$ cat src/rtl/otter_mem_pkg.sv
// Shared types and constants for the OTTER data-memory port logic.
//   mst_e  : identifies which master owns an access (CPU load/store unit or loader/DMA)
//   SZ_*   : access size encodings carried on the MEM_SIZE field
package otter_mem_pkg;

  typedef enum logic {
    MST_CPU = 1'b0,
    MST_LDR = 1'b1
  } mst_e;

  localparam logic [1:0] SZ_B = 2'd0;
  localparam logic [1:0] SZ_H = 2'd1;
  localparam logic [1:0] SZ_W = 2'd2;

endpackage

$ cat src/rtl/otter_dmem_arbiter.sv
// Arbiter for the data port (port 2) of the OTTER dual-port byte memory.
//   M0 (CPU) has default priority; M1 (loader/DMA) is guaranteed progress by a
//   starvation counter and can take exclusive ownership with M1_LOCK.
// Ports:
//   MEM_CLK, RST                 clock and synchronous active-high reset
//   Mx_REQ/WE/ADDR/DIN/SIZE/SIGN request fields from master x (held until Mx_GNT)
//   Mx_GNT                       combinational accept for this cycle
//   Mx_RVALID, Mx_DOUT           load return, one cycle after the granted load
//   M1_LOCK                      loader ownership: M1 wins every cycle while high
//   MEM_*2, MEM_SIZE, MEM_SIGN   muxed access toward the memory
//   MEM_DOUT2                    memory read data, valid the cycle after MEM_READ2
module otter_dmem_arbiter
  import otter_mem_pkg::*;
#(
  parameter int STARVE_LIMIT = 8
) (
  input  logic        MEM_CLK,
  input  logic        RST,
  input  logic        M0_REQ,
  input  logic        M0_WE,
  input  logic [31:0] M0_ADDR,
  input  logic [31:0] M0_DIN,
  input  logic [1:0]  M0_SIZE,
  input  logic        M0_SIGN,
  output logic        M0_GNT,
  output logic        M0_RVALID,
  output logic [31:0] M0_DOUT,
  input  logic        M1_REQ,
  input  logic        M1_WE,
  input  logic [31:0] M1_ADDR,
  input  logic [31:0] M1_DIN,
  input  logic [1:0]  M1_SIZE,
  input  logic        M1_SIGN,
  output logic        M1_GNT,
  output logic        M1_RVALID,
  output logic [31:0] M1_DOUT,
  input  logic        M1_LOCK,
  output logic [31:0] MEM_ADDR2,
  output logic [31:0] MEM_DIN2,
  output logic        MEM_WRITE2,
  output logic        MEM_READ2,
  output logic [1:0]  MEM_SIZE,
  output logic        MEM_SIGN,
  input  logic [31:0] MEM_DOUT2
);

  localparam int CNT_W = $clog2(STARVE_LIMIT + 1);
  localparam logic [CNT_W-1:0] LIMIT_C = CNT_W'(STARVE_LIMIT);
  localparam logic [CNT_W-1:0] ONE_C   = CNT_W'(1);

  logic [CNT_W-1:0] starve_cnt_q, starve_cnt_d;
  logic             rd_pend_q, rd_pend_d;
  mst_e             rd_owner_q, rd_owner_d;
  logic [31:0]      m0_dout_q, m0_dout_d;
  logic [31:0]      m1_dout_q, m1_dout_d;

  always_comb begin
    M0_GNT       = 1'b0;
    M1_GNT       = 1'b0;
    MEM_ADDR2    = M0_ADDR;
    MEM_DIN2     = M0_DIN;
    MEM_SIZE     = M0_SIZE;
    MEM_SIGN     = M0_SIGN;
    MEM_WRITE2   = 1'b0;
    MEM_READ2    = 1'b0;
    starve_cnt_d = starve_cnt_q;
    rd_pend_d    = 1'b0;
    rd_owner_d   = rd_owner_q;

    // Nothing is granted while in reset, so a request held through reset
    // never reaches the memory and never produces a read return.
    if (!RST) begin
      if (M1_LOCK) begin
        // Lock blocks M0 even when M1 has nothing to do this cycle.
        M1_GNT = M1_REQ;
      end else if ((starve_cnt_q == LIMIT_C) && M1_REQ) begin
        M1_GNT = 1'b1;
      end else if (M0_REQ) begin
        M0_GNT = 1'b1;
      end else if (M1_REQ) begin
        M1_GNT = 1'b1;
      end
    end

    if (M1_GNT) begin
      MEM_ADDR2  = M1_ADDR;
      MEM_DIN2   = M1_DIN;
      MEM_SIZE   = M1_SIZE;
      MEM_SIGN   = M1_SIGN;
      MEM_WRITE2 = M1_WE;
      MEM_READ2  = !M1_WE;
      rd_owner_d = MST_LDR;
    end else if (M0_GNT) begin
      MEM_WRITE2 = M0_WE;
      MEM_READ2  = !M0_WE;
      rd_owner_d = MST_CPU;
    end

    rd_pend_d = MEM_READ2;

    // Counts consecutive denied M1 cycles; once it reaches the limit the
    // next M1 request is forced through, which clears it again.
    if (M1_GNT || !M1_REQ) begin
      starve_cnt_d = '0;
    end else if (starve_cnt_q != LIMIT_C) begin
      starve_cnt_d = starve_cnt_q + ONE_C;
    end

    // Read data is forwarded combinationally in the return cycle and latched
    // so each master's DOUT holds its last load result afterwards.
    M0_RVALID = !RST && rd_pend_q && (rd_owner_q == MST_CPU);
    M1_RVALID = !RST && rd_pend_q && (rd_owner_q == MST_LDR);
    M0_DOUT   = M0_RVALID ? MEM_DOUT2 : m0_dout_q;
    M1_DOUT   = M1_RVALID ? MEM_DOUT2 : m1_dout_q;
    m0_dout_d = M0_DOUT;
    m1_dout_d = M1_DOUT;
  end

  always_ff @(posedge MEM_CLK) begin
    if (RST) begin
      starve_cnt_q <= '0;
      rd_pend_q    <= 1'b0;
      rd_owner_q   <= MST_CPU;
      m0_dout_q    <= '0;
      m1_dout_q    <= '0;
    end else begin
      starve_cnt_q <= starve_cnt_d;
      rd_pend_q    <= rd_pend_d;
      rd_owner_q   <= rd_owner_d;
      m0_dout_q    <= m0_dout_d;
      m1_dout_q    <= m1_dout_d;
    end
  end

endmodule

$ cat config.mk
export PLATFORM = asap7
export DESIGN_NAME = otter_dmem_arbiter
export DESIGN_NICKNAME = d
export VERILOG_FILES = /design/src/rtl/otter_mem_pkg.sv /design/src/rtl/otter_dmem_arbiter.sv
export SDC_FILE = /design/constraint.sdc
export NUM_CORES = 1
export LEC_CHECK = 0
export ABC_AREA = 1
export ABC_CLOCK_PERIOD_IN_PS = 655
export BUFFER_PORTS_ARGS = -buffer_cell BUFx2_ASAP7_75t_R
export CORE_MARGIN = 1
export CORE_UTILIZATION = 53
export CORNER = TC
export DETAILED_ROUTE_END_ITERATION = 12
export PLACE_DENSITY = 0.88
export SYNTH_ARGS = -nofsm -noshare
export SYNTH_HDL_FRONTEND = slang
export SYNTH_SLANG_ARGS = --single-unit
$ cat constraint.sdc
# times in ps, capacitances in fF
create_clock -name MEM_CLK -period 655 [get_ports MEM_CLK]
set_clock_uncertainty 20 [all_clocks]
set_input_delay 65.5 -clock MEM_CLK [delete_from_list [all_inputs] [get_ports MEM_CLK]]
set_output_delay 65.5 -clock MEM_CLK [all_outputs]
set_load 5 [all_outputs]
==> flow_summary.json, run 1 <==
{
  "status": "completed",
  "drtAntennaViolNets": 0,
  "clkSinkCount": 70,
  "slew_violations": 0,
  "setup_violations": 0,
  "cp_slowest_stage_delay_ps": 98,
  "drtIter0Drc": 137,
  "num_vias": 6406,
  "ys_seq_elements": 70,
  "hold_class": "in -> reg",
  "cts_made_buffers": 9,
  "ir_drop_v": 0.00108,
  "cts_tree": "done",
  "drv_cap": 0,
  "synth_seq_area_share_pct": 24.3,
  "period_share_pct": 80.1,
  "die_y_microns": 14.6,
  "synth_comb_area_leader": "simple AND/OR/NAND/NOR gates",
  "gp_congestion": 0.615,
  "rows": 46,
  "fmax_mhz": 1910,
  "rsz0062_at_grt": "no",
  "grtUsageTotal_pct": 11.2,
  "synthTopCellsByArea": "DFFHQNx1 24%, NAND2x2 14%, NAND3x1 13%",
  "wl_m2_microns": 642,
  "synth-xor-area-share_pct": 0.191,
  "grt_pass1_vias": 6320,
  "root_buffer": "BUFx4",
  "grt_max_degree": 73,
  "worst_path_most_repeated_cell": "NAND2x1",
  "gr-total-overflow": 0,
  "yosysUniqueCellTypes": 24,
  "htreeDepth": 3,
  "syn_avg_cell_area_sq_um": 0.134,
  "dr.pass1.iters": 4,
  "yosys.area_share.simple_pct": 50.8,
  "worstPathRequired_ps": 570,
  "io_pins": 310,
  "netlist_area_sq_um": 84.0,
  "slew-limit-headroom_pct": 17.7,
  "worst_pin_slew_ps": 263,
  "startpoint_type": "register",
  "critPathKind": "reg -> out",
  "power.static_leakage_uw": 0.0992,
  "critPathCaptureType": "output port",
  "cp.arrival_ps": 439,
  "hold_viol_final": 0,
  "synth_largest_area_cell": "DFFHQNx1",
  "final_layout_size_suffix_gt1_share_pct": 53.1,
  "dpl.cell_count": 980,
  "core_area_sq_um": 156,
  "power_uw": 345,
  "ctsHoldBuffers": 0,
  "slowest_stage": "OAI21x1",
  "fillers": 782,
  "n_antenna_cell": 0,
  "clockBufferDepth": 2,
  "vias_per_cell": 6.43,
  "cts_resized": 0,
  "crit_chain": "INVx1, NAND2x1, OAI21x1, BUFx3, NAND3x1, NAND2x1, BUFx2",
  "utilization_pct": 68.4,
  "dpl_worst_slack_ps": 206,
  "crit_family": "buffers and inverters",
  "hpwl_microns": 1620,
  "postCtsSetupBuffers": 0,
  "clk_latency_ps": 63,
  "syn_nets": 798,
  "worst-path-buf-inv": 3,
  "synth_top_area_share_pct": 24.3,
  "initial_core_util_pct": 54.0,
  "synth_compound_area_share_pct": 17.6,
  "fin_tns_setup_ps": 0,
  "grt_pass1_wl_microns": 3070,
  "num-nets-final": 1072,
  "die_w_microns": 14.6,
  "fin_ws_ps": 130,
  "p_per_area_nw_per_um2": 3240,
  "dieArea_sq_um": 213,
  "cts.reportedPaths.clkPinSlew_ps": 25,
  "port_buffers": 309,
  "drcViolationCount": 0,
  "wl_m4_microns": 327,
  "yosysWarnings": 1,
  "synthAdderAreaFrac_pct": 0,
  "cp_max_fo": 29,
  "syn_inst": 625,
  "area_growth_pct": 26.7,
  "totalWireLength_microns": 1980,
  "m3_length_microns": 857,
  "wire_per_inst_microns": 1.99,
  "finalCriticalPeriod_ps": 525,
  "stdcell_count": 996
}
-- Yosys cell counts --
cell and instances:
NAND2x1 127, NAND2x2 78, DFFHQNx1 70, NAND3x1 70, OAI21x1 68, AOI21x1 34, AO21x1 33, OR2x2 32
AND2x4 30, BUFx2 26, BUFx3 15, INVx1 10, NOR2x1 8, BUFx6f 6, BUFx12f 4, AND2x2 3
AND3x1 2, BUFx4f 2, NOR3x1 2, AND3x4 1, INVx4 1, INVx5 1, NOR2x2 1, XOR2x2 1
-- worst reg2reg max path, stage by stage, from the launching register on --
cell      delay, ps
DFFHQNx1         65
NOR2x2           62
AND2x4           87
NAND2x2          76
NAND2x2          20
AND2x4           21
-- cell usage in the layout, fill, tap and decap left out, types with 30 or more instances in the layout --
cell type	count
OR2x2	32
BUFx2	310
DFFHQNx1	70
AOI21x1	34
OAI21x1	68
NAND3x1	70
NAND2x1	127
NAND2x2	78
AND2x4	30
AO21x1	33
-- kinds of logic after synthesis --
family                 Yosys count
AND/OR/NAND/NOR                354
AO/OA/AOI/OAI                  135
flip-flops                      70
buffers and inverters           65
XOR/XNOR                         1
-- layer usage --
layer	track usage [%]	part of all wire (%)	up-vias
M5	5.20	7.6	4
M3	19.9	43	467
M4	8.97	16	162
M1	-	-	2571
M6	0.303	0.20	4
M7	0	0	-
M2	21.3	32	3198
-- sequential cells by signal, summed over array words and instances (netlist names) --
| register | count |
|---|---|
| m0_dout_q | 32 |
| rd_pend_q | 1 |
| rd_owner_q | 1 |
| starve_cnt_q | 4 |
| m1_dout_q | 32 |
-- report_power, final --
| part | switching [uW] | total [uW] | internal (uW) |
|---|---|---|---|
| Clock | 47.0 | 93.9 | 46.9 |
| Sequential | 0.730 | 130 | 129 |
| Combinational | 77.3 | 121 | 43.4 |
| Total | 125 | 345 | 219 |
-- through the flow --
stage               hold slack (ps)  cell area, sq um
floorplan                      44.2              84.0
global placement               45.3               105
detailed placement             45.8               105
CTS                            10.8               106
global route                   8.27               106
finish                         11.5               106
-- worst paths after layout --
path                                 startpoint            end  slack, ps  cells past startpoint
worst max-delay path            starve_cnt_q[3]   MEM_DIN2[16]        130                      7
worst max register to register       rd_owner_q  m1_dout_q[27]        291                      5
worst min register to register     m0_dout_q[8]   m0_dout_q[8]         45                      2
worst min-delay path               MEM_DOUT2[5]   m0_dout_q[5]         11                      3
-- layout make-up --
cell class                 instances  area, sq um  area share [%]
clock buffer                      12         1.55            1.45
inverter                          12        0.627           0.589
multi-input combinational        490         57.6            54.1
timing repair buffer             316         23.3            21.8
tap                               92         2.68            2.52
sequential                        70         20.4            19.2
clock inverter                     4        0.321           0.301
Power figures use the tool's default switching activity.
==> run 2: changes to the inputs <==
--- a/config.mk
+++ b/config.mk
@@ -6,13 +6,13 @@
 export NUM_CORES = 1
 export LEC_CHECK = 0
 export ABC_AREA = 1
-export ABC_CLOCK_PERIOD_IN_PS = 655
+export ABC_CLOCK_PERIOD_IN_PS = 550
 export BUFFER_PORTS_ARGS = -buffer_cell BUFx2_ASAP7_75t_R
 export CORE_MARGIN = 1
-export CORE_UTILIZATION = 53
+export CORE_UTILIZATION = 49
 export CORNER = TC
 export DETAILED_ROUTE_END_ITERATION = 12
-export PLACE_DENSITY = 0.88
+export PLACE_DENSITY = 0.83
 export SYNTH_ARGS = -nofsm -noshare
 export SYNTH_HDL_FRONTEND = slang
 export SYNTH_SLANG_ARGS = --single-unit
==> constraint.sdc (replaced) <==
# times in ps, capacitances in fF
create_clock -name MEM_CLK -period 550 [get_ports MEM_CLK]
set_clock_uncertainty 20 [all_clocks]
set_input_delay 55 -clock MEM_CLK [delete_from_list [all_inputs] [get_ports MEM_CLK]]
set_output_delay 55 -clock MEM_CLK [all_outputs]
set_load 5 [all_outputs]
==> flow_summary.json, run 2 (same netlist as run 1, synthesis figures left out) <==
{
  "dr.pass1.iters": 4,
  "wl_m2_microns": 670,
  "cp_max_fo": 33,
  "grt_max_degree": 73,
  "clockBufferDepth": 2,
  "startpoint_type": "register",
  "totalWireLength_microns": 2070,
  "num-nets-final": 1090,
  "status": "completed",
  "ctsHoldBuffers": 6,
  "drv_cap": 0,
  "power.net_switching_uw": 151,
  "multi_input_area_sq_um": 57.6,
  "fmax_mhz": 2190,
  "seqCellArea_sq_um": 20.4,
  "fin_tns_setup_ps": 0,
  "wl_m4_microns": 345,
  "die_w_microns": 15.1,
  "hpwl_microns": 1660,
  "critPathCaptureType": "output port",
  "fillers": 872,
  "grt_pass1_wl_microns": 3190,
  "clk_latency_ps": 62,
  "worstPathRequired_ps": 475,
  "utilization_pct": 64.2,
  "critPathKind": "reg -> out",
  "final_common_cell": "BUFx2",
  "period_share_pct": 83.0,
  "power_frac_clock_pct": 31.8,
  "die_y_microns": 15.1,
  "grt_pass1_vias": 6478,
  "slew-limit-headroom_pct": 9.90,
  "p_int_uw": 291,
  "setup_violations": 0,
  "design_area_sq_um": 109,
  "postCtsSetupBuffers": 0,
  "seqPwrFrac_pct": 35.0,
  "layout_common_cells": "322 x BUFx2, 127 x NAND2x1, 78 x NAND2x2",
  "num_vias": 6573,
  "dieArea_sq_um": 228,
  "power_uw": 442,
  "hold_viol_final": 0,
  "gp_congestion": 0.687,
  "gr-total-overflow": 0,
  "htreeDepth": 3,
  "ir_drop_v": 0.00185,
  "slew_violations": 0,
  "worst_pin_slew_ps": 288,
  "p_per_area_nw_per_um2": 4070,
  "cts.reportedPaths.clkPinSlew_ps": 24,
  "clkSinkCount": 70,
  "grtUsageTotal_pct": 10.9,
  "power.static_leakage_uw": 0.102,
  "root_buffer": "BUFx4",
  "finalCriticalPeriod_ps": 456,
  "vias_per_cell": 6.46,
  "core_area_sq_um": 169,
  "cp.arrival_ps": 381,
  "rsz0062_at_grt": "no",
  "placed_cell_area_sq_um": 105,
  "wire_per_inst_microns": 2.03,
  "initial_core_util_pct": 49.6,
  "drtAntennaViolNets": 0,
  "power_frac_comb_pct": 33.2,
  "area_growth_pct": 29.3,
  "drtIter0Drc": 142,
  "cts_tree": "done",
  "rows": 48,
  "port_buffers": 309,
  "n_antenna_cell": 0,
  "m3_length_microns": 935,
  "reg_top3": "m0_dout_q: 32 flops, m1_dout_q: 32 flops, starve_cnt_q: 4 flops",
  "drcViolationCount": 0,
  "final_layout_size_suffix_gt1_share_pct": 54.0,
  "cts_resized": 0,
  "io_pins": 310,
  "cts_made_buffers": 9,
  "p_sw_share_pct": 34.0,
  "hold_class": "in -> reg"
}
[run 2: cell types whose count changed in the layout (fill, tap and decap cells not counted)]
cell | before | now
INVx3 | 3 | 0
BUFx4f | 1 | 3
BUFx6f | 2 | 4
BUFx10 | 0 | 1
INVx5 | 2 | 1
BUFx3 | 5 | 8
INVx6 | 0 | 1
BUFx24 | 1 | 2
BUFx2 | 310 | 322
[run 2: power groups by stage]
stage	clock, uW	sequential [uW]	combinational [uW]
global placement	0	161	145
CTS	143	155	146
global route	148	155	152
detailed placement	0	161	145
floorplan	0	161	94.8
finish	141	155	147
[run 2: metal layers]
layer / up-vias / share of wire, % / track usage, %
M4: 148 / 17 / 8.58
M3: 512 / 45 / 20.8
M7: - / 0 / 0
M6: 0 / 0 / 0
M5: 0 / 5.7 / 3.91
M1: 2607 / - / -
M2: 3306 / 32 / 20.4
[run 2: critical path, stage by stage (launching register included)]
cell and delay (ps):
DFFHQNx1 51, INVx1 16, BUFx3 49, AND2x4 89, NAND2x1 27, NAND2x1 25, BUFx2 32
[run 2: area by class of cell]
| cell class | instances | share of cell area, % |
|---|---|---|
| clock buffers | 15 | 2.16 |
| clock inverters | 1 | 0.107 |
| inverters | 12 | 0.577 |
| multi-input cells | 490 | 53.0 |
| flip-flops and latches | 70 | 18.8 |
| well taps | 96 | 2.58 |
| repair buffers | 334 | 22.8 |
[run 2: path summary, 6_finish.rpt]
path	endpoint	slack, ps	startpoint	depth (start not counted)
min	rd_pend_q	2	M0_WE	4
max reg2reg	m1_dout_q[1]	208	rd_pend_q	6
max	M1_DOUT[1]	94	rd_pend_q	6
min reg2reg	m0_dout_q[25]	45	m0_dout_q[25]	2
[run 2: metrics by stage]
step / hold WS (ps) / worst slack (ps) / std cells
6_report: 2.49 / 93.8 / 1018
3_5_place_dp: 45.8 / 167 / 989
2_1_floorplan: 44.2 / 254 / 625
5_1_grt: 0.000194 / 77.9 / 1018
4_1_cts: 0.300 / 94.8 / 1011
3_3_place_gp: 45.2 / 168 / 989
